$ cat src/rtl/i2s_sound_tx.sv
// I2S master transmitter: stereo 16-bit pairs are queued in a FIFO and sent
// MSB-first in Philips format with bit clock and word select derived from IwClk.
module i2s_sound_tx #(
    parameter int FIFOPOINTERWIDTH = 5,
    parameter int CLKDIV = 4
) (
    input  logic                        IwClk,
    input  logic                        IwReset,
    input  logic                        IwEnable,
    input  logic                        IwSampleWrite,
    input  logic [15:0]                 IbSampleLeft,
    input  logic [15:0]                 IbSampleRight,
    output logic                        OwSampleReady,
    output logic [FIFOPOINTERWIDTH:0]   ObFIFOLevel,
    output logic                        OwUnderrun,
    output logic                        OwI2SClk,
    output logic                        OwI2SLRClk,
    output logic                        OwI2SData
);
    localparam int DEPTH = 1 << FIFOPOINTERWIDTH;
    localparam int DIVWIDTH = (CLKDIV > 1) ? $clog2(CLKDIV) : 1;
    localparam logic [FIFOPOINTERWIDTH:0] FULLLEVEL = (FIFOPOINTERWIDTH + 1)'(DEPTH);
    localparam logic [DIVWIDTH-1:0] DIVLAST = DIVWIDTH'(CLKDIV - 1);

    typedef enum logic {IDLE = 1'b0, RUN = 1'b1} stateType;

    stateType state, nextState;

    logic [31:0]                 fifoMem [DEPTH];
    logic [FIFOPOINTERWIDTH-1:0] writePtr, readPtr;
    logic [FIFOPOINTERWIDTH:0]   level, nextLevel;
    logic                        sampleReady;
    logic                        fifoEmpty, fifoFull, push, pop;

    logic [DIVWIDTH-1:0]         divider;
    logic [4:0]                  slot, nextSlot;
    logic [31:0]                 shiftReg;
    logic                        bitClk, lrClk, underrun;
    logic                        divWrap, fallEdge, frameLoad, frameExit;

    always_ff @(posedge IwClk or posedge IwReset) begin
        if (IwReset) state <= IDLE;
        else         state <= nextState;
    end

    // Frame boundary is the falling bit-clock edge that enters slot 1.
    always_comb begin
        nextState = state;
        divWrap   = 1'b0;
        fallEdge  = 1'b0;
        frameLoad = 1'b0;
        frameExit = 1'b0;
        nextSlot  = slot + 5'd1;
        case (state)
            IDLE: begin
                if (IwEnable) nextState = RUN;
            end
            RUN: begin
                divWrap  = (divider == DIVLAST);
                fallEdge = divWrap && bitClk;
                if (fallEdge && (nextSlot == 5'd1)) begin
                    if (IwEnable) begin
                        frameLoad = 1'b1;
                    end else begin
                        frameExit = 1'b1;
                        nextState = IDLE;
                    end
                end
            end
        endcase
    end

    assign fifoEmpty = (level == '0);
    assign fifoFull  = (level == FULLLEVEL);
    assign pop       = frameLoad && !fifoEmpty;
    // A pop in the same cycle frees the slot, so a full FIFO still accepts the write.
    assign push      = IwSampleWrite && (!fifoFull || pop);

    always_comb begin
        nextLevel = level;
        if (push && !pop)      nextLevel = level + 1'b1;
        else if (pop && !push) nextLevel = level - 1'b1;
    end

    always_ff @(posedge IwClk) begin
        if (push) fifoMem[writePtr] <= {IbSampleLeft, IbSampleRight};
    end

    always_ff @(posedge IwClk or posedge IwReset) begin
        if (IwReset) begin
            writePtr    <= '0;
            readPtr     <= '0;
            level       <= '0;
            sampleReady <= 1'b1;
        end else begin
            if (push) writePtr <= writePtr + 1'b1;
            if (pop)  readPtr  <= readPtr + 1'b1;
            level       <= nextLevel;
            sampleReady <= (nextLevel != FULLLEVEL);
        end
    end

    always_ff @(posedge IwClk or posedge IwReset) begin
        if (IwReset) begin
            divider  <= '0;
            bitClk   <= 1'b0;
            lrClk    <= 1'b0;
            slot     <= '0;
            shiftReg <= '0;
            underrun <= 1'b0;
        end else begin
            underrun <= 1'b0;
            if ((state == IDLE) || frameExit) begin
                divider  <= '0;
                bitClk   <= 1'b0;
                lrClk    <= 1'b0;
                slot     <= '0;
                shiftReg <= '0;
            end else begin
                divider <= divWrap ? '0 : divider + 1'b1;
                if (divWrap) bitClk <= !bitClk;
                if (fallEdge) begin
                    slot  <= nextSlot;
                    lrClk <= nextSlot[4];
                    if (frameLoad) begin
                        shiftReg <= pop ? fifoMem[readPtr] : '0;
                        underrun <= !pop;
                    end else begin
                        shiftReg <= {shiftReg[30:0], 1'b0};
                    end
                end
            end
        end
    end

    assign OwSampleReady = sampleReady;
    assign ObFIFOLevel   = level;
    assign OwUnderrun    = underrun;
    assign OwI2SClk      = bitClk;
    assign OwI2SLRClk    = lrClk;
    assign OwI2SData     = shiftReg[31];
endmodule

$ cat config.mk
export PLATFORM = asap7
export DESIGN_NAME = i2s_sound_tx
export DESIGN_NICKNAME = d
export VERILOG_FILES = /design/src/rtl/i2s_sound_tx.sv
export SDC_FILE = /design/constraint.sdc
export NUM_CORES = 1
export LEC_CHECK = 0
export BUFFER_PORTS_ARGS = -buffer_cell BUFx3_ASAP7_75t_R
export CORE_MARGIN = 1.5
export CORE_UTILIZATION = 30
export CORNER = BC
export DETAILED_ROUTE_END_ITERATION = 8
export GPL_TIMING_DRIVEN = 0
export HOLD_SLACK_MARGIN = 10.0
export PLACE_DENSITY = 0.5
export RECOVER_POWER = 100
export SYNTH_ARGS = -nofsm -noshare
export SYNTH_HDL_FRONTEND = slang
export SYNTH_SLANG_ARGS = --single-unit
$ cat constraint.sdc
# times in ps, capacitances in fF
create_clock -name IwClk -period 310 [get_ports IwClk]
set_input_delay 62 -clock IwClk [delete_from_list [all_inputs] [get_ports IwClk]]
set_output_delay 62 -clock IwClk [all_outputs]
set_load 1 [all_outputs]
==> results.cfg, run 1 <==
[status]
outcome = finished with violations
failed_checks = setup timing

[floorplan]
die_w_um = 52.0
fp.dieH_um = 52.0
core_area_sq_um = 2390
initial_utilization = 0.301
io_pins = 47
rows = 181
dieArea_sq_um = 2710

[grt]
grt.total_usage = 0.129
grt_pass1_vias = 45200
grt_pass1_wl_um = 39000
grt_overflow = 0
grt_max_degree = 36

[sta]
slew_headroom = 0.439
min_period_ps = 317
finClkSkew_ps = 11.5
grt_setup_unrepaired = true
setup_ws_ps = -6.85
tightest_slew_ps = 179
hold_viol = 0
fin_hold_ws_ps = 22.0
setup_viol = 10
min_period_over_period = 1.02
finalMaxSlewViolations = 0
fmax_ghz = 3.16

[layout]
final_util = 0.327
fin_nets = 5803
antenna_cells = 0
area_growth_pct = 8.67
drive_gt1_frac = 0.257

[hold_path]
min-delay-start = IbSampleRight[3]
whs_endpoint = fifoMem[2][3]
hold-path-cell-count = 3
min_path_type = in -> reg

[critical_path]
r2r_setup_slack_ps = -7
start_kind = flip-flop
cp-end-kind = flip-flop
reg2reg_to = shiftReg[4]
max_stage_delay_ps = 49
required_ps = 370
path_max_fanout = 10
worstRegToRegCells = 9
crit_slowest_cell = DFFASRHQNx1
r2r_start = readPtr[1]
critPathKind = reg -> reg
path_cells = BUFx3 -> AND2x2 -> BUFx6f -> BUFx12f -> OA211x2 -> OR4x1 -> OAI21x1 -> AO22x1 -> OR2x2
cp.arrival_ps = 377

[placement]
routabilityCongestion = 0.660
hpwlAfterDp_um = 21400
io_buffers = 46

[job]
maxCapViolations = 0

[pwr]
pwr_density_cell_nw_per_um2 = 39300
ir_drop_uv = 11400
power_leakage_uw = 0.488

[clocking]
h-tree-depth = 2
cts_tree = done
cts_root_buf = BUFx16f
clkLatencyLatePin_ps = 83
cts_buffer_depth = 3
cts.sinks = 1083
numCtsBuffers = 57
clk_pin_slew_worst_paths_ps = 17

[drt]
wirelength_m2_um = 11700
vias = 57100
dr_wl_m3_um = 13800
finalWirelength_um = 30700
dr.pass1.iters = 4
vias_per_cell = 9.11
first_iter_violations = 1550
wl_per_cell_um = 4.89
antenna_left = 0
wl_m4_um = 4010
drc = 0

[synthesis]
syn_area_per_cell_sq_um = 0.130
syn_inst = 5525
netlist_area_sq_um = 721
ys_seq_area_frac = 0.445
synth_seq_cells = 1083
ys_types = 44
yosys_warnings = 1
==> registers in the layout, indices dropped and copies added, names as in the netlist <==
name,count
writePtr,5
divider,2
OwSampleReady,1
readPtr,5
shiftReg,32
OwUnderrun,1
fifoMem,1024
OwI2SClk,1
state,1
slot,5
ObFIFOLevel,6
==> what timing repair did <==
| item | CTS | global route |
|---|---|---|
| resized for setup | 113 | 72 |
| hold buffers | 70 | 0 |
| pin swaps | 2 | 5 |
| hold endpoints to repair | 94 | 0 |
| setup endpoints to repair | 32 | 285 |
| setup buffers | 3 | 6 |
| cloned | 0 | 1 |
==> critical path, delay by kind of cell (launching register included) <==
kind / cells / cell delay [ps]
AO/OA/AOI/OAI: 3 / 78
AND/OR/NAND/NOR: 3 / 75
buffers and inverters: 3 / 65
flip-flops: 1 / 49
==> kinds of logic after synthesis <==
family	Yosys count	synth area share
xor gates and xnor gates	12	0.00269
AOI/OAI and AO/OA	1826	0.249
DFF	1083	0.445
buffers and inverters	761	0.0763
and+or+nand+nor	1842	0.227
other	1	0.0000607
==> cells in the mapped netlist, drive strengths merged <==
| master | number | area share |
|---|---|---|
| AND2 | 234 | 0.028 |
| AND3 | 45 | 0.0055 |
| AND4 | 18 | 0.0025 |
| AND5 | 7 | 0.0019 |
| AO21 | 1279 | 0.16 |
| AO22 | 63 | 0.011 |
| AO221 | 23 | 0.0047 |
| AO222 | 15 | 0.0036 |
| AO32 | 10 | 0.0016 |
| AO33 | 15 | 0.0030 |
| AOI21 | 7 | 0.0011 |
| AOI211 | 8 | 0.0019 |
| AOI22 | 4 | 0.00081 |
| AOI221 | 1 | 0.00028 |
| BUF | 529 | 0.062 |
| DFFASRHQN | 59 | 0.031 |
| DFFHQN | 1024 | 0.41 |
| INV | 232 | 0.014 |
| NAND2 | 294 | 0.036 |
| NAND3 | 1 | 0.00040 |
| NOR2 | 1012 | 0.12 |
| NOR3 | 4 | 0.00089 |
| OA21 | 64 | 0.0091 |
| OA211 | 261 | 0.042 |
| OA22 | 2 | 0.00040 |
| OA33 | 5 | 0.0010 |
| OAI21 | 49 | 0.0079 |
| OAI22 | 20 | 0.0040 |
| OR2 | 98 | 0.012 |
| OR3 | 97 | 0.012 |
| OR4 | 22 | 0.0031 |
| OR5 | 10 | 0.0016 |
| TIEHI | 1 | 0.000061 |
| XNOR2 | 11 | 0.0025 |
| XOR2 | 1 | 0.00022 |
==> report_power, final <==
group	switching (uW)	internal, uW
combinational	6830	6710
sequential	2000	10100
clock	2020	3110
total	10900	19900
==> how the worst max path moves through the flow <==
stage,startpoint,to,slack [ps],depth (start not counted)
2_1_floorplan,divider[0],fifoMem[8][11],49,9
3_3_place_gp,readPtr[0],shiftReg[16],-48,9
3_5_place_dp,readPtr[0],shiftReg[1],-47,9
4_1_cts,readPtr[1],shiftReg[1],-0.6,8
5_1_grt,readPtr[0],shiftReg[1],-8,10
6_report,readPtr[1],shiftReg[4],-7,9
==> cells in the final DEF, fill, tap and decap left out, types with 5 or more instances in the layout <==
master,count
OR3x1,97
BUFx12,9
AO33x2,15
OR2x2,98
INVx3,5
TIEHIx1,59
OR5x1,10
INVx1,231
DFFASRHQNx1,59
DFFHQNx1,1024
BUFx12f,10
OAI21x1,49
OAI22x1,20
NOR2x1,1009
AO221x1,23
BUFx2,413
AO21x2,21
BUFx16f,5
AO32x1,10
BUFx24,61
BUFx4f,49
AND2x2,230
OR4x1,22
AO22x1,63
OA21x2,64
OA211x2,261
AOI21x1,7
AO21x1,1258
NAND2x1,293
BUFx3,137
AO222x2,15
BUFx6f,65
OA33x2,5
XNOR2x2,10
AND3x1,45
AOI211x1,8
AND4x1,18
==> per-layer routing <==
metal / GRT usage / share of wire
M7: 0 / 0
M6: 0 / 0.00023
M5: 0.0319 / 0.039
M4: 0.0557 / 0.13
M3: 0.247 / 0.45
M2: 0.300 / 0.38
==> area by class of cell <==
type,instances,area (sq um)
Sequential cell,1083,321
Tie cell,59,2.58
Timing Repair Buffer,127,10.0
Buffer,527,48.0
Inverter,232,10.2
Clock buffer,95,32.3
Clock inverter,10,0.816
Multi-Input combinational cell,3680,345
Fill cell,11100,1610
Tap cell,453,13.2
==> metrics by stage <==
| stage | power [uW] | std cells | TNS [ps] | area, sq um | setup WS [ps] |
|---|---|---|---|---|---|
| final | 30700 | 6266 | -22.5 | 783 | -6.85 |
| after global routing | 31300 | 6266 | -26.3 | 783 | -8.50 |
| after CTS | 30400 | 6260 | -1.04 | 782 | -0.579 |
| after detailed placement | 25200 | 6083 | -754 | 741 | -47.0 |
| after global placement | 25200 | 6082 | -746 | 740 | -48.1 |
| after floorplan | 22200 | 5583 | 0 | 723 | 49.3 |
No activity file was read; power rests on OpenSTA's default activity.
==> run 2, diff against run 1 <==
Settings changed: ABC_AREA set to 1.
Clock period 310 ps to 340 ps, I/O delays scaled along.
==> run 2 against run 1 <==
The flow now finishes without violations; wire length rose by 0.14%; design area rose by 10%; clock-buffer cell count fell by 5; die area rose by 11%; worst setup slack improved by 8.7 ps; cell count rose by 15%; utilization fell by 0.38 points; total power fell by 11%; critical endpoint is now shiftReg[25].
==> results.cfg, run 2 <==
[drt]
first_iter_violations = 983
antenna_left = 0
dr_wl_m3_um = 14500
wl_m4_um = 3320
wirelength_m2_um = 12200
drc = 0
vias = 59700
finalWirelength_um = 30700
vias_per_cell = 8.32
wl_per_cell_um = 4.28
dr.pass1.iters = 4

[clocking]
clkLatencyLatePin_ps = 85
h-tree-depth = 2
cts_root_buf = BUFx16f
numCtsBuffers = 60
clk_pin_slew_worst_paths_ps = 17
cts_buffer_depth = 3
cts.sinks = 1083
cts_tree = done

[pwr]
power_leakage_uw = 0.538
pwr_density_cell_nw_per_um2 = 31800
ir_drop_uv = 11800

[floorplan]
core_area_sq_um = 2670
initial_utilization = 0.302
dieArea_sq_um = 3010
rows = 191
die_w_um = 54.9
io_pins = 47
fp.dieH_um = 54.9

[synthesis]
async_flop_share = 0.0545
netlist_area_sq_um = 808
synth_ff_type = DFFHQNx1
yosys_warnings = 1
ys_types = 36
syn_inst = 6332
ys_seq_area_frac = 0.397
yosysTopAreaCell = DFFHQNx1
ys_top_cells_by_count = 1129 x INVx1, 1126 x OAI21x1, 1024 x DFFHQNx1, 953 x NAND2x1, 418 x AO21x1
synth_seq_cells = 1083
synthTopCellsByArea = DFFHQNx1 37%, OAI21x1 16%, NAND2x1 10%, INVx1 6.1%, AO21x1 4.5%
synth.most_common_cell = INVx1
syn_area_per_cell_sq_um = 0.128
synth_top_area_share = 0.369

[sta]
min_period_ps = 338
grt_setup_unrepaired = false
hold_viol = 0
finalMaxSlewViolations = 0
slew_headroom = 0.491
setup_viol = 0
setup_ws_ps = 1.83
min_period_over_period = 0.995
finClkSkew_ps = 12.2
finalSetupTns_ps = 0
fin_hold_ws_ps = 28.4
fmax_ghz = 2.96
tightest_slew_ps = 163

[hold_path]
min-delay-start = IbSampleLeft[6]
hold-path-cell-count = 4
min_path_type = in -> reg
whs_endpoint = fifoMem[3][22]

[grt]
grt_pass1_wl_um = 39600
grt_pass1_vias = 47500
grt_max_degree = 35
grt_busiest_layer = M2
m3_usage = 0.236
grt.total_usage = 0.117
grt_overflow = 0
m4_usage = 0.0436
m2_usage = 0.275

[critical_path]
path_buf_inv = 4
max_stage_delay_ps = 41
worstRegToRegCells = 11
r2r_start = readPtr[0]
crit_slowest_cell = DFFASRHQNx1
required_ps = 403
critPathKind = reg -> reg
cpLargestDelayFamily = buffers and inverters
start_kind = flip-flop
reg2reg_to = shiftReg[25]
r2r_setup_slack_ps = 2
cp-end-kind = flip-flop
cp.arrival_ps = 401
path_max_fanout = 10
path_common_cell = AOI21x1
path_cells = BUFx2 -> INVx1 -> NOR2x1 -> BUFx3 -> BUFx2 -> AOI21x1 -> AOI21x1 -> OAI21x1 -> AOI21x1 -> AOI21x1 -> OAI21x1

[layout]
area_growth_pct = 6.95
layout_commonest_cell = INVx1
largest_reg_flops = 1024
multiInputGateArea_sq_um = 385
fin_area_sq_um = 864
layout_common_cells = 1130 x INVx1, 1126 x OAI21x1, 1024 x DFFHQNx1, 976 x NAND2x1, 433 x BUFx2
antenna_cells = 0
fill_cells = 12400
fin_nets = 6586
top_register = fifoMem
drive_gt1_frac = 0.188
regArea_sq_um = 321

[placement]
placed_area_sq_um = 832
routabilityCongestion = 0.626
io_buffers = 45
hpwlAfterDp_um = 21600
place_ws_ps = -2.41

[job]
maxCapViolations = 0

[status]
outcome = finished, final reports clean
## run 2: logic make-up after synthesis
family                 after synthesis  synth area share
AND/OR/NAND/NOR                   1381             0.168
XOR/XNOR                            11           0.00218
buffers and inverters             1638             0.125
AO/OA/AOI/OAI                     2218             0.308
other                                1         0.0000541
flip-flops                        1083             0.397
## run 2: stage by stage
stage | power [uW] | std cells | util
global route | 28000 | 7175 | 0.323
CTS | 27400 | 7175 | 0.325
finish | 27500 | 7175 | 0.323
floorplan | 20200 | 6390 | -
detailed placement | 22700 | 7011 | 0.311
global placement | 22600 | 7010 | 0.311
## run 2: final cells by class
class | instances | share of cell area
buffer | 503 | 0.0547
clock buffer | 90 | 0.0369
clock inverter | 22 | 0.00293
inverter | 1133 | 0.0574
multi-input combinational | 3610 | 0.445
sequential | 1083 | 0.371
tap | 575 | 0.0194
tie | 59 | 0.00299
timing repair buffer | 100 | 0.00909
## run 2: routing by layer
layer	vias up	part of all wire
M1	20400	-
M2	35000	0.40
M3	3934	0.47
M4	377	0.11
M5	12	0.023
M6	2	0.00023
M7	-	0
## run 2: timing repair
action / 4_1_cts / 5_1_grt
setup buffers: 0 / 2
gates resized for setup: 4 / 15
hold endpoints to repair: 94 / 0
hold buffers: 52 / 0
setup endpoints to repair: 10 / 122
## run 2: worst register-to-register path, delay by kind of cell, from the launching register on
kind,cells,stage delay [ps]
buffers and inverters,4,131
AO/OA/AOI/OAI,6,113
flip-flops,1,41
AND/OR/NAND/NOR,1,34
## run 2: worst max path at each step
stage	start	to	depth (start not counted)
global route	ObFIFOLevel[1]	fifoMem[22][14]	12
CTS	readPtr[1]	shiftReg[4]	9
global placement	readPtr[1]	shiftReg[4]	9
detailed placement	readPtr[1]	shiftReg[4]	9
floorplan	ObFIFOLevel[0]	fifoMem[10][14]	13
finish	readPtr[0]	shiftReg[25]	11
## run 2: power breakdown
part / leakage [uW] / switching [uW] / total, uW / internal (uW)
clock network: 0.0342 / 1930 / 4780 / 2850
registers: 0.171 / 826 / 9570 / 8740
logic: 0.333 / 8200 / 13100 / 4920
total: 0.538 / 11000 / 27500 / 16500
==> run 3, diff against run 2 <==
Settings changed: PLACE_DENSITY 0.5 to not set.
==> run 3 against run 2 <==
Clock skew barely moved; clock-buffer cell count is the same; total power decreased by 0.54%; first-iteration DRC count increased by 3.4%; sequential cell count unchanged; global-route usage fell by 0.81 points; worst setup slack worse by 0.53 ps; critical endpoint is now shiftReg[21]; largest power group unchanged.
==> results.cfg, run 3 (synthesis gave the netlist of run 2 again) <==
[layout]
top_register = fifoMem
antenna_cells = 0
fin_nets = 6570
drive_gt1_frac = 0.179
largest_reg_flops = 1024
fill_cells = 12300
layout_commonest_cell = INVx1
area_growth_pct = 6.40
fin_area_sq_um = 860
layout_common_cells = 1132 x INVx1, 1126 x OAI21x1, 1024 x DFFHQNx1, 1014 x NAND2x1, 431 x BUFx2

[sta]
finClkSkew_ps = 12.2
fmax_ghz = 2.95
finalSetupTns_ps = 0
grt_setup_unrepaired = false
tightest_slew_ps = 166
min_period_ps = 339
slew_headroom = 0.480
setup_viol = 0
min_period_over_period = 0.996
finalMaxSlewViolations = 0
hold_viol = 0

[placement]
hpwlAfterDp_um = 20200
routabilityCongestion = 0.636
placed_area_sq_um = 832
io_buffers = 45

[critical_path]
path_common_cell = BUFx2
cp.arrival_ps = 402
cp-end-kind = flip-flop
required_ps = 403
path_buf_inv = 4
cpLargestDelayFamily = buffers and inverters
critPathKind = reg -> reg
path_cells = BUFx2 -> NOR2x1 -> BUFx2 -> BUFx2 -> BUFx2 -> NAND2x1 -> AOI21x1 -> OAI21x1 -> NAND2x1 -> AOI21x1 -> OAI21x1
crit_slowest_cell = DFFASRHQNx1
max_stage_delay_ps = 55
path_max_fanout = 10
start_kind = flip-flop

[floorplan]
dieArea_sq_um = 3010
initial_utilization = 0.302
fp.dieH_um = 54.9
rows = 191
io_pins = 47
core_area_sq_um = 2670
die_w_um = 54.9

[clocking]
h-tree-depth = 2
cts_tree = done
clk_pin_slew_worst_paths_ps = 16
cts.sinks = 1083
cts_buffer_depth = 3
clkLatencyLatePin_ps = 86
cts_root_buf = BUFx16f
numCtsBuffers = 58

[pwr]
power.share.sequential = 0.350
p_comb_frac = 0.472
fin_total_pwr_uw = 27300
p_sw_frac = 0.394
pwr-share-clk = 0.178
ir_drop_uv = 10400
pwr_density_cell_nw_per_um2 = 31800
p_int_uw = 16600
power_leakage_uw = 0.530
switching_power_uw = 10800

[drt]
wirelength_m2_um = 10200
vias_per_cell = 8.29
antenna_left = 0
drc = 0
vias = 59300
first_iter_violations = 1016
wl_per_cell_um = 4.00
finalWirelength_um = 28600
dr_wl_m3_um = 13500
dr.pass1.iters = 4
wl_m4_um = 4070

[grt]
grt_max_degree = 37
grt_pass1_vias = 48900
grt_overflow = 0
grt.total_usage = 0.109
grt_pass1_wl_um = 37500

[status]
outcome = finished, final reports clean

[hold_path]
min_path_type = in -> reg

[job]
maxCapViolations = 0
[run 3: cell types whose count changed in the layout (fill, tap and decap cells not counted), sizes merged]
| cell | change |
|---|---|
| BUF | -14 |
| INV | -4 |
| CKINVDC | +1 |
[run 3: tightest hold or removal path: stages]
cell	delay [ps]
BUFx2	13
BUFx3	12
INVx1	14
OAI21x1	8
[run 3: per-stage QoR]
step | instances | worst slack [ps] | hold WS, ps | utilization
after global placement | 7010 | 3.13 | 45.3 | 0.311
after floorplan | 6390 | 71.6 | 44.0 | -
final | 7158 | 1.30 | 25.3 | 0.322
after detailed placement | 7011 | 5.11 | 45.4 | 0.311
after CTS | 7158 | 7.21 | 11.2 | 0.325
after global routing | 7158 | 0.594 | 17.8 | 0.322
[run 3: repair_timing]
action                     in CTS  in global routing
hold buffers                   38                  0
setup buffers                   0                  1
hold endpoints to repair       89                  0
setup endpoints to repair       2                 15
gates resized for setup         1                  4
[run 3: path summary, 6_finish.rpt]
path / to / slack [ps] / cells after the start / from
hold / removal: fifoMem[2][2] / 25 / 4 / IbSampleRight[2]
hold reg to reg: fifoMem[28][14] / 46 / 3 / fifoMem[28][14]
setup / recovery: shiftReg[21] / 1 / 11 / readPtr[1]
max in group asynchronous: shiftReg[9] / 155 / 5 / IwReset
min in group asynchronous: OwI2SClk / 54 / 4 / IwReset
setup reg to reg: shiftReg[21] / 1 / 11 / readPtr[1]
[run 3: layout make-up]
| class | instances | area [sq um] | area share |
|---|---|---|---|
| plain buffers | 504 | 45.1 | 0.0525 |
| clock buffers | 90 | 32.9 | 0.0382 |
| clock inverters | 19 | 2.60 | 0.00302 |
| inverters | 1133 | 49.6 | 0.0577 |
| multi-input cells | 3610 | 383 | 0.445 |
| flip-flops and latches | 1083 | 321 | 0.373 |
| well taps | 575 | 16.8 | 0.0195 |
| tie cells | 59 | 2.58 | 0.00300 |
| repair buffers | 85 | 6.75 | 0.00785 |
[run 3: routing by layer]
metal	part of all wire	GRT usage
M7	0.00080	0.000745
M6	0.00073	0.000284
M5	0.030	0.0207
M4	0.14	0.0529
M3	0.47	0.220
M2	0.36	0.239
[run 3: power by group through the flow]
stage | Sequential (uW) | Clock (uW) | Combinational [uW]
after floorplan | 9680 | 0 | 10500
after global placement | 9750 | 0 | 12600
after detailed placement | 9770 | 0 | 12800
after CTS | 9590 | 4840 | 12800
after global routing | 9660 | 4970 | 13200
final | 9570 | 4850 | 12900
